--- src/rtl/io_char_sched_if.sv ---
// Character-source handshakes, word-timing strobes and OA insert outputs of the
// slow-in character scheduler.
interface io_char_sched_if;
    logic       T0;
    logic       T29;
    logic       IN;
    logic       TYP_VALID;
    logic [4:0] TYP_CODE;
    logic       TYP_READY;
    logic       PR_VALID;
    logic [4:0] PR_CODE;
    logic       PR_READY;
    logic       OA1;
    logic       OA2;
    logic       OA3;
    logic       OA4;
    logic       OF_CTL;
    logic       CHAR_WORD;
    logic       CHAR_DONE;
    logic       SRC;
    logic       BUSY;

    modport master (
        output T0, T29, IN, TYP_VALID, TYP_CODE, PR_VALID, PR_CODE,
        input  TYP_READY, PR_READY, OA1, OA2, OA3, OA4, OF_CTL,
               CHAR_WORD, CHAR_DONE, SRC, BUSY
    );

    modport slave (
        input  T0, T29, IN, TYP_VALID, TYP_CODE, PR_VALID, PR_CODE,
        output TYP_READY, PR_READY, OA1, OA2, OA3, OA4, OF_CTL,
               CHAR_WORD, CHAR_DONE, SRC, BUSY
    );
endinterface

--- src/rtl/io_char_sched.sv ---
// Slow-in character scheduler: arbitrates TYP/PR, presents one character for a
// single drum word, then holds off for GAP_WORDS word times.
module io_char_sched #(
    parameter int unsigned GAP_WORDS = 4,
    parameter bit          PR_PRIO   = 1'b0
) (
    input logic            CLOCK,
    input logic            rst,
    io_char_sched_if.slave bus
);
    typedef enum logic [1:0] {StIdle, StArm, StPresent, StGap} state_e;

    localparam logic [3:0] GapLoad = 4'(GAP_WORDS);

    state_e     state;
    logic [3:0] gap_cnt;
    logic       last;       // last granted source, 1 = PR
    logic [4:0] code;
    logic       src;
    logic       grant_pr;
    logic       grant_typ;
    logic       take_pr;
    logic       take_typ;
    logic       char_word;

    always_comb begin
        grant_pr  = bus.PR_VALID & (PR_PRIO | ~bus.TYP_VALID | ~last);
        grant_typ = bus.TYP_VALID & ~grant_pr;
        take_pr   = (state == StIdle) & bus.IN & grant_pr & ~rst;
        take_typ  = (state == StIdle) & bus.IN & grant_typ & ~rst;
    end

    always_ff @(posedge CLOCK) begin
        if (rst) begin
            state   <= StIdle;
            gap_cnt <= 4'd0;
            last    <= 1'b1;
            code    <= 5'd0;
            src     <= 1'b0;
        end else begin
            case (state)
                StIdle: begin
                    if (take_pr | take_typ) begin
                        code  <= take_pr ? bus.PR_CODE : bus.TYP_CODE;
                        src   <= take_pr;
                        last  <= take_pr;
                        state <= StArm;
                    end
                end
                StArm: begin
                    // With IN low the character simply waits here for a later T0.
                    if (bus.T0 && bus.IN) state <= StPresent;
                end
                StPresent: begin
                    // T0 is ignored here, so a turn-on T0/T29 overlap still ends the word.
                    if (bus.T29) begin
                        if (GapLoad == 4'd0) begin
                            state <= StIdle;
                        end else begin
                            state   <= StGap;
                            gap_cnt <= GapLoad;
                        end
                    end
                end
                StGap: begin
                    if (bus.T0) begin
                        gap_cnt <= gap_cnt - 4'd1;
                        if (gap_cnt == 4'd1) state <= StIdle;
                    end
                end
                default: state <= StIdle;
            endcase
        end
    end

    assign char_word     = (state == StPresent) & ~rst;
    assign bus.TYP_READY = take_typ;
    assign bus.PR_READY  = take_pr;
    assign bus.OA1       = char_word & code[0];
    assign bus.OA2       = char_word & code[1];
    assign bus.OA3       = char_word & code[2];
    assign bus.OA4       = char_word & code[3];
    assign bus.OF_CTL    = char_word & code[4];
    assign bus.CHAR_WORD = char_word;
    assign bus.CHAR_DONE = char_word & bus.T29;
    assign bus.SRC       = src & ~rst;
    assign bus.BUSY      = (state != StIdle) & ~rst;
endmodule
--- src/flat_wrapper.sv ---
// flat-port wrapper written by rule: the top's interface ports become plain ports
module io_char_sched_flat 
#(
    parameter int unsigned GAP_WORDS = 4,
    parameter bit          PR_PRIO   = 1'b0
)
  (CLOCK, rst, bus_T0, bus_T29, bus_IN, bus_TYP_VALID, bus_TYP_CODE, bus_PR_VALID, bus_PR_CODE, bus_TYP_READY, bus_PR_READY, bus_OA1, bus_OA2, bus_OA3, bus_OA4, bus_OF_CTL, bus_CHAR_WORD, bus_CHAR_DONE, bus_SRC, bus_BUSY);
  io_char_sched_if bus_i ();
  input logic CLOCK;
  input logic rst;
  input wire logic [$bits(bus_i.T0)-1:0] bus_T0;
  input wire logic [$bits(bus_i.T29)-1:0] bus_T29;
  input wire logic [$bits(bus_i.IN)-1:0] bus_IN;
  input wire logic [$bits(bus_i.TYP_VALID)-1:0] bus_TYP_VALID;
  input wire logic [$bits(bus_i.TYP_CODE)-1:0] bus_TYP_CODE;
  input wire logic [$bits(bus_i.PR_VALID)-1:0] bus_PR_VALID;
  input wire logic [$bits(bus_i.PR_CODE)-1:0] bus_PR_CODE;
  output wire logic [$bits(bus_i.TYP_READY)-1:0] bus_TYP_READY;
  output wire logic [$bits(bus_i.PR_READY)-1:0] bus_PR_READY;
  output wire logic [$bits(bus_i.OA1)-1:0] bus_OA1;
  output wire logic [$bits(bus_i.OA2)-1:0] bus_OA2;
  output wire logic [$bits(bus_i.OA3)-1:0] bus_OA3;
  output wire logic [$bits(bus_i.OA4)-1:0] bus_OA4;
  output wire logic [$bits(bus_i.OF_CTL)-1:0] bus_OF_CTL;
  output wire logic [$bits(bus_i.CHAR_WORD)-1:0] bus_CHAR_WORD;
  output wire logic [$bits(bus_i.CHAR_DONE)-1:0] bus_CHAR_DONE;
  output wire logic [$bits(bus_i.SRC)-1:0] bus_SRC;
  output wire logic [$bits(bus_i.BUSY)-1:0] bus_BUSY;
  assign bus_i.T0 = bus_T0;
  assign bus_i.T29 = bus_T29;
  assign bus_i.IN = bus_IN;
  assign bus_i.TYP_VALID = bus_TYP_VALID;
  assign bus_i.TYP_CODE = bus_TYP_CODE;
  assign bus_i.PR_VALID = bus_PR_VALID;
  assign bus_i.PR_CODE = bus_PR_CODE;
  assign bus_TYP_READY = bus_i.TYP_READY;
  assign bus_PR_READY = bus_i.PR_READY;
  assign bus_OA1 = bus_i.OA1;
  assign bus_OA2 = bus_i.OA2;
  assign bus_OA3 = bus_i.OA3;
  assign bus_OA4 = bus_i.OA4;
  assign bus_OF_CTL = bus_i.OF_CTL;
  assign bus_CHAR_WORD = bus_i.CHAR_WORD;
  assign bus_CHAR_DONE = bus_i.CHAR_DONE;
  assign bus_SRC = bus_i.SRC;
  assign bus_BUSY = bus_i.BUSY;
  io_char_sched #(.GAP_WORDS(GAP_WORDS), .PR_PRIO(PR_PRIO)) u_core (.CLOCK(CLOCK), .rst(rst), .bus(bus_i));
endmodule
--- config.mk ---
export PLATFORM = asap7
export DESIGN_NAME = io_char_sched_flat
export DESIGN_NICKNAME = d
export VERILOG_FILES = /design/src/rtl/io_char_sched_if.sv /design/src/rtl/io_char_sched.sv /design/src/flat_wrapper.sv
export SDC_FILE = /design/constraint.sdc
export NUM_CORES = 1
export LEC_CHECK = 0
export BUFFER_PORTS_ARGS = -buffer_cell BUFx2_ASAP7_75t_R
export CORE_MARGIN = 1
export CORE_UTILIZATION = 46
export CORNER = BC
export DETAILED_ROUTE_END_ITERATION = 12
export PLACE_DENSITY_LB_ADDON = 0.15
export SYNTH_ARGS = -nofsm -noshare
export SYNTH_HDL_FRONTEND = slang
export SYNTH_SLANG_ARGS = --single-unit
--- constraint.sdc ---
# times in ps, capacitances in fF
create_clock -name CLOCK -period 160 [get_ports CLOCK]
set_input_delay 32 -clock CLOCK [delete_from_list [all_inputs] [get_ports CLOCK]]
set_output_delay 32 -clock CLOCK [all_outputs]
set_load 0.5 [all_outputs]
======== Word-level counts from Yosys, hierarchy flattened ========
Cells that the tools add are included.
cells by class
  $add $sub $neg .......................... 1
  multipliers ............................. 0
  divide/modulo/power cells ............... 0
  $lt $le $gt $ge ......................... 0
  equal/unequal tests ..................... 9
  shifts and indexed selects .............. 0
  muxes and demuxes ....................... 10
  bitwise operators ....................... 22
  reduce and logical (&&, ||, !) cells .... 7
operators by type and width
  cell                 count
  $and 1x1->1          16
  $mux 2               5
  $mux 4               2
  $pmux 2 s4           1
  $pmux 4 s2           1
  $ne 2x2->1 const B   3
  $mux 5               1
  $reduce_and 5->1     1
  $eq 2x2->1 const B   2
  $eq 4x1->1 const B   1
  $ne 2x1->1 const B   2
  $not 1->1            4
  $reduce_bool 2->1    2
  $sub 4x1->4 const B  1
  $reduce_and 3->1     1
  $eq 2x1->1 const B   1
  $logic_not 2->1      1
  $or 1x1->1           2
  $reduce_and 2->1     1
  $logic_and 1x1->1    1
word-level totals
  bits in registers ....................... 13
  bits in latches ......................... 0
  bits in writable memories ............... 0
  bits in read-only memories .............. 0
  input bits .............................. 17
  output and inout port bits .............. 11
  word-level logic and storage cells ...... 54
  memories ................................ 0

======== Logic depth before layout (Yosys ltp) ========
Gate-level depths: netlist (run 1).
  depth after elaboration ................. 10
  depth in mapped cells ................... 5
  gate-level depth less buffers ........... 4

======== Worst setup path after synthesis (run 1) ========
Ideal clock, no wire load.
  path type ............................... register to register
  start point ............................. register u_core.state[1]
  end point ............................... register u_core.gap_cnt[2]
  library setup time ...................... 10.2 ps
  data arrival time ....................... 148.0 ps
  required time ........................... 149.8 ps
  slack ................................... 1.8 ps
  cell stages (with the launch flop) ...... 5
  clock period less this slack ............ 158.2 ps
  cell sequence ........................... DFFHQNx1 > INVx2 > AND3x1 > OR5x1 > OA211x2
on the way
  longest elaborated chain between the ends .. 3
  elaborated cells between the ends (all ways) .. 7
RTL lines
  element                                                    line                 RTL
  start: declaration                                         io_char_sched.sv:15  state_e state;
  start signal: assignment                                   io_char_sched.sv:35  state <= StIdle;
  start signal: assignment                                   io_char_sched.sv:47  state <= StArm;
  start signal: assignment                                   io_char_sched.sv:52  if (bus.T0 && bus.IN) state <= StPresent;
  $eq 2x2->1                                                 io_char_sched.sv:41  case (state)
  $ne 2x2->1 (no line) or $reduce_bool 2->1 (tied branches)  --
  $reduce_and 3->1 (no line)                                 --
  end signal: assignment                                     io_char_sched.sv:61  gap_cnt <= GapLoad;
  end signal: assignment                                     io_char_sched.sv:67  gap_cnt <= gap_cnt - 4'd1;
  end: declaration                                           io_char_sched.sv:16  logic [3:0] gap_cnt;
Parallel ways exist; a longest one is shown, timed or not.
A chain may end at the register's enable or synchronous reset.

======== Worst setup path after layout (run 1) ========
  start point ............................. register u_core.state[0]
  end point ............................... output port bus_TYP_READY
on the way
  longest elaborated chain between the ends .. 4
RTL lines
  element                   line                 RTL
  $logic_not 2->1           io_char_sched.sv:30  take_typ = (state == StIdle) & bus.IN & grant_typ & ~rst;
  $and 1x1->1 (3 in a row)  io_char_sched.sv:30
  end: declaration          flat_wrapper.sv:18   output wire logic [$bits(bus_i.TYP_READY)-1:0] bus_TYP_READY;
No other way between the ends.

==> results of run 1 <==
-- kinds of logic after synthesis --
group | synth area share, %
and+or+nand+nor | 29.2
AOI/OAI and AO/OA | 32.1
buffers and inverters | 7.45
DFF | 31.3
-- cell usage in the layout, fill, tap and decap left out, drive strengths merged, types with 2 or more instances in the layout --
master   n
AND2     5
AO221    4
BUF     47
NAND3    2
AND3     2
OR2      2
NOR2    10
NAND2    6
OA211    9
OR3      4
DFFHQN  13
AND4     2
OR4      2
OAI21    2
OA21    12
AO21     2
INV     13
-- registers in the layout, indices dropped and copies added, names as in the netlist --
name / cells
u_core.code: 5
u_core.gap_cnt: 4
u_core.state: 2
u_core.last: 1
u_core.src: 1
-- metrics by stage --
| step | util [%] | setup TNS (ps) | hold slack, ps | cells |
|---|---|---|---|---|
| after floorplan | - | 0 | 39.8 | 98 |
| after global placement | 63.8 | -0.0539 | 46.8 | 167 |
| after detailed placement | 63.8 | -2.57 | 47.6 | 167 |
| after CTS | 67.7 | -243 | 19.8 | 176 |
| after global routing | 68.3 | -356 | 20.0 | 178 |
| final | 68.3 | -298 | 20.7 | 178 |
-- final cells by class --
type                       instances  area, um2
sequential                        13       3.81
inverter                          13      0.612
multi-input combinational         69       7.45
clock buffer                       4      0.292
tap                               36       1.05
fill                             139       7.83
timing repair buffer              43       3.63
-- path summary, 6_finish.rpt --
kind / start / end / slack [ps] / depth (start not counted)
min reg2reg: u_core.last / u_core.last / 48 / 2
max: u_core.state[0] / bus_TYP_READY / -32 / 5
max reg2reg: u_core.state[1] / u_core.gap_cnt[2] / -6 / 6
min: rst / u_core.state[0] / 21 / 3
-- timing repair --
action | 4_1_cts | 5_1_grt
pin swaps | 6 | 4
setup buffers | 5 | 3
setup endpoints to repair | 10 | 13
gates resized for setup | 13 | 1
-- metal layers --
metal / part of all wire, % / up-vias / GRT usage, %
M1: - / 437 / -
M2: 33 / 559 / 12.1
M3: 51 / 52 / 13.2
M4: 11 / 22 / 4.05
M5: 5.3 / 0 / 3.13
M6: 0 / 0 / 0
M7: 0 / - / 0
-- tightest hold or removal path: stages --
cell and delay, ps:
BUFx2 12, BUFx3 14, AOI211x1 6
-- power groups by stage --
stage | Sequential (uW) | Clock (uW) | Combinational [uW]
after detailed placement | 143 | 0 | 76.1
final | 138 | 73.9 | 81.7
after global placement | 143 | 0 | 75.4
after global routing | 138 | 79.0 | 85.2
after CTS | 138 | 75.5 | 80.3
after floorplan | 144 | 0 | 50.4
==> impl_metrics.csv, run 1 <==
group,metric,value,unit
outcome,status,"finished with violations",
outcome,violations,"negative setup slack",
global_route,track_usage,6.61,%
power_and_ir_drop,p_switching,83.1,uW
setup_path,path_buf_inv,3,
placement,port_buffers,27,
clocking,cts_hold_buffers,0,
cells_and_area,synthToLayoutAreaGrowth,38.8,%
floorplan,rows,18,
power_and_ir_drop,power.internal,211,uW
setup_path,path_max_fanout,5,
floorplan,die_h,7.14,um
global_route,grt_max_degree,10,
cells_and_area,drive_gt1_share,58.5,%
logic_synthesis,yosysTopAreaCell,"DFFHQNx1",
logic_synthesis,yosysTopAreaCellShare,31.3,%
cells_and_area,antennaDiodeCount,0,
global_route,grt_pass1_vias,1010,
clocking,clockBufferDepth,2,
logic_synthesis,synthesis.nets,115,
logic_synthesis,ys_types,28,
detailed_routing,vias,1070,
logic_synthesis,synth_area_leaders,"DFFHQNx1 (31%), OA21x2 (10%), OA211x2 (8.7%)",
setup_path,worstPathArrival,160,ps
power_and_ir_drop,clkPwrFrac,25.1,%
floorplan,io_pins,28,
clocking,cts_buffers,3,
detailed_routing,postRouteAntennaNets,0,
logic_synthesis,synth-seq-cells,13,
power_and_ir_drop,leakagePower,0.0111,uW
logic_synthesis,synthFlopType,"DFFHQNx1",
detailed_routing,wl_m2,81,um
timing,max_slew.worst_pin.slew,34.4,ps
logic_synthesis,synthArstFlopShare,0,%
logic_synthesis,synth.avg_cell_area,0.124,um2
logic_synthesis,seq_area_frac_synth,31.3,%
timing,rsz0062_at_grt,"true",
setup_path,cp-start-kind,"flip-flop",
logic_synthesis,yosys-top-cells-count,"DFFHQNx1 (13), OA21x2 (12), INVx1 (11)",
power_and_ir_drop,powerDensity,17400,nW/um2
power_and_ir_drop,combPwrFrac,27.8,%
timing,hold_viol,0,
clocking,cts_tree,"built",
placement,dp_slack,-1.31,ps
detailed_routing,m3RoutedLength,125,um
clocking,clock_sinks,13,
detailed_routing,vias_per_cell,6.01,
power_and_ir_drop,finalPower,294,uW
power_and_ir_drop,power_frac_seq,47.0,%
logic_synthesis,yosysMostFrequentCell,"DFFHQNx1",
placement,place_hpwl,203,um
timing,clock.fmax,5200,MHz
clocking,clk_pin_slew_worst_paths,18,ps
power_and_ir_drop,sw_frac_of_total,28.3,%
cells_and_area,fin_area,16.8,um2
timing,maxSlewViolCount,0,
detailed_routing,drt-initial-drc-count,12,
setup_path,worstPathRequired,128,ps
timing,maxSlewHeadroom,89.2,%
floorplan,start_util,49.2,%
logic_synthesis,synth_area,12.1,um2
detailed_routing,drc,0,
logic_synthesis,synthCells,98,
setup_path,critical_path.cell_chain,"BUFx6f > NAND3x2 > OR4x1 > INVx1 > BUFx3",
min_path,hp-class,"input port to flip-flop",
timing,min_period_over_period,120,%
global_route,grt_pass1_wl,414,um
global_route,grt.overflow.total,0,
run,drv_cap,0,
placement,post_dp_cell_area,15.7,um2
floorplan,coreArea,24.7,um2
detailed_routing,wl,247,um
setup_path,path_delay_family,"flip-flops",
floorplan,die_width,7.14,um
setup_path,crit_type,"flip-flop to output pin",
setup_path,critPathMaxStageDelay,46,ps
timing,period_needed,192,ps
timing,fin_skew,2.36,ps
clocking,cts-root-buf,"BUFx2",
detailed_routing,avgRoutedWirePerCell,1.39,um
placement,place_congestion,0.490,
logic_synthesis,ys_warn_count,1,
clocking,htree_levels,1,
timing,setup_viol_count_final,12,
detailed_routing,wl_m4,26,um
floorplan,dieArea,50.9,um2
cells_and_area,final_nets,160,
detailed_routing,drtPass1Iterations,3,
timing,timing.final.ws_setup,-32.1,ps
setup_path,slowest_stage,"DFFHQNx1",
power_and_ir_drop,vdd_ir_drop_max,8830,uV
clocking,clk-insertion-delay-late,31,ps
setup_path,endpoint_kind,"output pin",
No activity file was read; power rests on OpenSTA's default activity.
==> run 2: changes to the inputs <==
CAP_MARGIN = 20   (was not set)
CORE_UTILIZATION = 55   (was 46)
clock period = 250 ps   (was 160 ps; I/O delays follow)
==> impl_metrics.csv, run 2 (same netlist as run 1, synthesis figures left out) <==
group,metric,value,unit
placement,port_buffers,27,
timing,rsz0062_at_grt,"false",
cells_and_area,regMostFlops,"u_core.code",
floorplan,io_pins,28,
floorplan,coreArea,21.3,um2
global_route,grt_pass1_wl,374,um
timing,clock.fmax,4330,MHz
timing,max_slew.worst_pin.slew,53.9,ps
setup_path,crit_type,"flip-flop to output pin",
global_route,track_usage,6.65,%
global_route,grt_max_degree,11,
clocking,postCtsSetupBuffers,0,
placement,post_dp_cell_area,14.8,um2
cells_and_area,synthToLayoutAreaGrowth,24.3,%
setup_path,endpoint_kind,"output pin",
clocking,clk_pin_slew_worst_paths,17,ps
clocking,clock_sinks,13,
detailed_routing,vias,966,
detailed_routing,wl,225,um
power_and_ir_drop,sw_frac_of_total,28.6,%
detailed_routing,vias_per_cell,6.04,
min_path,hp-class,"input port to flip-flop",
timing,fin_skew,1.81,ps
power_and_ir_drop,powerDensity,11800,nW/um2
cells_and_area,fillers,126,
cells_and_area,largest_register_ffs,5,
clocking,post_cts_resized,0,
cells_and_area,drive_gt1_share,51.6,%
floorplan,die_h,6.70,um
cells_and_area,layout_commonest_cell,"BUFx2",
power_and_ir_drop,power_frac_seq,50.2,%
timing,maxSlewHeadroom,83.1,%
power_and_ir_drop,vdd_ir_drop_max,4450,uV
timing,min_period_over_period,92.3,%
power_and_ir_drop,power.internal,127,uW
run,drv_cap,0,
cells_and_area,final_nets,144,
detailed_routing,drtPass1Iterations,4,
clocking,cts_buffers,3,
timing,period_needed,231,ps
placement,place_congestion,0.512,
setup_path,worstPathRequired,200,ps
detailed_routing,drt-initial-drc-count,25,
clocking,cts_hold_buffers,0,
timing,setup_viol_count_final,0,
detailed_routing,postRouteAntennaNets,0,
detailed_routing,avgRoutedWirePerCell,1.41,um
detailed_routing,drc,0,
clocking,clk-insertion-delay-late,31,ps
timing,tns,0,ps
setup_path,path_max_fanout,7,
global_route,grt.overflow.total,0,
clocking,cts-root-buf,"BUFx2",
setup_path,worstPathArrival,181,ps
floorplan,rows,17,
timing,maxSlewViolCount,0,
cells_and_area,final_cell_mix,"BUFx2 (31), DFFHQNx1 (13), OA21x2 (12)",
floorplan,dieArea,44.8,um2
outcome,status,"finished clean",
floorplan,start_util,56.9,%
timing,hold_viol,0,
power_and_ir_drop,leakagePower,0.00890,uW
clocking,htree_levels,1,
global_route,grt_pass1_vias,990,
cells_and_area,fin_area,15.1,um2
cells_and_area,antennaDiodeCount,0,
clocking,cts_tree,"built",
clocking,clockBufferDepth,2,
cells_and_area,top_regs,"u_core.code (5), u_core.gap_cnt (4), u_core.state (2)",
power_and_ir_drop,p_switching,51.1,uW
power_and_ir_drop,combPwrFrac,23.3,%
placement,place_hpwl,183,um
floorplan,die_width,6.70,um
power_and_ir_drop,clkPwrFrac,26.5,%
setup_path,cp-start-kind,"flip-flop",
run 2: final timing paths:
check / startpoint / endpoint / slack [ps] / cells after the start
min reg2reg: u_core.last / u_core.last / 42 / 1
min: rst / u_core.state[0] / 35 / 2
max: u_core.state[0] / bus_CHAR_DONE / 19 / 4
max reg2reg: u_core.state[1] / u_core.state[0] / 89 / 4
run 2: power by group through the flow:
stage / Combinational [uW] / Sequential, uW / Clock [uW]
2_1_floorplan: 32.2 / 91.9 / 0
3_3_place_gp: 41.2 / 92.3 / 0
3_5_place_dp: 41.4 / 92.4 / 0
4_1_cts: 41.5 / 89.5 / 47.6
5_1_grt: 43.3 / 89.7 / 50.9
6_report: 41.6 / 89.5 / 47.2
run 2: cell type report:
type / instances / area [um2] / area share (%)
multi-input combinational: 69 / 7.44 / 49.3
clock buffer: 4 / 0.292 / 1.93
tap: 34 / 0.991 / 6.58
sequential: 13 / 3.79 / 25.1
inverter: 13 / 0.598 / 3.97
timing repair buffer: 27 / 1.97 / 13.1
run 2: critical path: stages (launching register included):
cell and delay [ps]:
DFFHQNx1 58, INVx2 20, OR3x1 43, NOR2x1 13, BUFx2 15
run 2: layer usage:
layer,routed length (um),vias up,global-route usage [%]
M7,0,-,0
M6,0,0,0
M5,17,0,4.38
M4,27,19,3.11
M3,100,68,12.2
M2,80,474,13.4
M1,-,405,-
run 2: stage by stage:
| step | utilization [%] | hold slack, ps | worst slack [ps] | power (uW) | instances |
|---|---|---|---|---|---|
| after floorplan | - | 39.8 | 76.4 | 124 | 98 |
| after global placement | 69.4 | 41.2 | 56.6 | 133 | 156 |
| after detailed placement | 69.4 | 41.2 | 54.1 | 134 | 156 |
| after CTS | 70.7 | 34.3 | 18.5 | 179 | 160 |
| after global routing | 70.7 | 34.3 | 11.9 | 184 | 160 |
| final | 70.7 | 34.6 | 19.3 | 178 | 160 |
==> run 3: changes to the inputs <==
==> constraint.sdc (replaced) <==
# times in ps, capacitances in fF
create_clock -name CLOCK -period 250 [get_ports CLOCK]
set_input_delay 12.5 -clock CLOCK [delete_from_list [all_inputs] [get_ports CLOCK]]
set_output_delay 12.5 -clock CLOCK [all_outputs]
set_load 0.5 [all_outputs]
==> impl_metrics.csv, run 3 (same netlist as run 1, synthesis figures left out) <==
group,metric,value,unit
clocking,htree_levels,1,
outcome,status,"finished clean",
placement,port_buffers,27,
cells_and_area,regArea,3.79,um2
clocking,cts_tree,"built",
timing,max_slew.worst_pin.slew,56.1,ps
global_route,track_usage,7.11,%
cells_and_area,final_nets,145,
cells_and_area,fillers,142,
min_path,hp-class,"input port to flip-flop",
timing,hold_viol,0,
timing,rsz0062_at_grt,"false",
detailed_routing,top_layer,"M5",
timing,fin_skew,1.88,ps
cells_and_area,antennaDiodeCount,0,
cells_and_area,top_regs,"u_core.code (5), u_core.gap_cnt (4), u_core.state (2)",
timing,period_needed,196,ps
setup_path,worstReg2RegStart,"u_core.state[1]",
clocking,cts-root-buf,"BUFx2",
floorplan,io_pins,28,
detailed_routing,vias_per_cell,6.14,
floorplan,coreArea,21.3,um2
detailed_routing,avgRoutedWirePerCell,1.45,um
power_and_ir_drop,leakagePower,0.00895,uW
detailed_routing,wl_m4,25,um
setup_path,path_max_fanout,7,
power_and_ir_drop,vdd_ir_drop_max,3860,uV
detailed_routing,wl_m2,84,um
timing,min_period_over_period,78.3,%
timing,clock.fmax,5110,MHz
cells_and_area,layout_commonest_cell,"BUFx2",
cells_and_area,drive_gt1_share,52.0,%
setup_path,critPathMaxStageDelay,58,ps
floorplan,die_h,6.70,um
floorplan,rows,17,
clocking,post_cts_resized,0,
detailed_routing,postRouteAntennaNets,0,
clocking,cts_buffers,3,
clocking,clock_sinks,13,
cells_and_area,final_cell_mix,"BUFx2 (32), DFFHQNx1 (13), OA21x2 (12)",
clocking,clockBufferDepth,2,
timing,setup_viol_count_final,0,
global_route,grt.overflow.total,0,
cells_and_area,regMostFlops,"u_core.code",
placement,place_hpwl,182,um
setup_path,endpoint_kind,"output pin",
setup_path,worstPathArrival,183,ps
timing,tns,0,ps
detailed_routing,drtPass1Iterations,4,
timing,maxSlewViolCount,0,
detailed_routing,wl,234,um
run,drv_cap,0,
global_route,grt_pass1_wl,391,um
setup_path,cp-start-kind,"flip-flop",
detailed_routing,vias,988,
floorplan,dieArea,44.8,um2
setup_path,crit_type,"flip-flop to output pin",
placement,place_congestion,0.520,
setup_path,worstPathRequired,238,ps
min_path,min_from,"rst",
floorplan,die_width,6.70,um
global_route,grt_pass1_vias,997,
cells_and_area,largest_register_ffs,5,
cells_and_area,synthToLayoutAreaGrowth,24.9,%
detailed_routing,drc,0,
detailed_routing,m3RoutedLength,103,um
cells_and_area,multi_input_area,7.44,um2
floorplan,start_util,56.9,%
setup_path,slowest_stage,"DFFHQNx1",
setup_path,critical_path.cell_chain,"INVx2 > OR3x1 > NOR2x1 > BUFx2",
detailed_routing,drt-initial-drc-count,33,
global_route,grt_max_degree,11,
power_and_ir_drop,powerDensity,11900,nW/um2
power_and_ir_drop,finalPower,180,uW
timing,maxSlewHeadroom,82.5,%
clocking,clk_pin_slew_worst_paths,18,ps
clocking,cts_hold_buffers,1,
clocking,clk-insertion-delay-late,31,ps
setup_path,startpoint,"u_core.state[0]",
cells_and_area,fin_util,71.1,%
clocking,postCtsSetupBuffers,0,
==> run 3: cell types whose count changed in the layout (fill, tap and decap cells not counted) <==
| cell | change |
|---|---|
| BUFx2 | +1 |
==> run 3: metrics by stage <==
step / cells / setup slack, ps / cell area (um2) / hold slack (ps)
after floorplan: 98 / 91.8 / 12.1 / 25.2
after global placement: 156 / 88.9 / 14.8 / 30.9
after detailed placement: 156 / 86.8 / 14.8 / 31.9
after CTS: 161 / 54.2 / 15.1 / 6.80
after global routing: 161 / 46.4 / 15.1 / 8.20
final: 161 / 54.3 / 15.1 / 6.93
==> run 3: final cells by class <==
class	count	share of cell area, %
clock buffers	4	1.92
inverters	13	3.95
multi-input cells	69	49.1
flip-flops and latches	13	25.0
well taps	34	6.54
repair buffers	28	13.5
==> run 3: worst paths after layout <==
kind                           to  slack (ps)  cells past startpoint
setup / recovery    bus_CHAR_DONE          54                      4
hold / removal    u_core.state[0]           7                      3
setup reg to reg  u_core.state[0]          89                      4
hold reg to reg       u_core.last          42                      1
==> run 3: power by group <==
group          total [uW]  leakage (uW)  switching, uW  internal (uW)
Combinational        41.9       0.00668           20.2           21.7
Clock                48.3      0.000174           27.0           21.3
Sequential           89.4       0.00209           4.97           84.4
==> run 3: metal layers <==
metal	vias to the layer above	GRT usage, %
M7	-	0
M6	0	0
M5	0	4.98
M4	20	3.40
M3	65	12.9
M2	496	14.1
M1	407	-
==> run 3: worst max-delay path, delay by kind of cell (launching register included) <==
| family | cells | cell delay, ps |
|---|---|---|
| flops | 1 | 58 |
| simple gates | 2 | 57 |
| buf+inv | 2 | 35 |
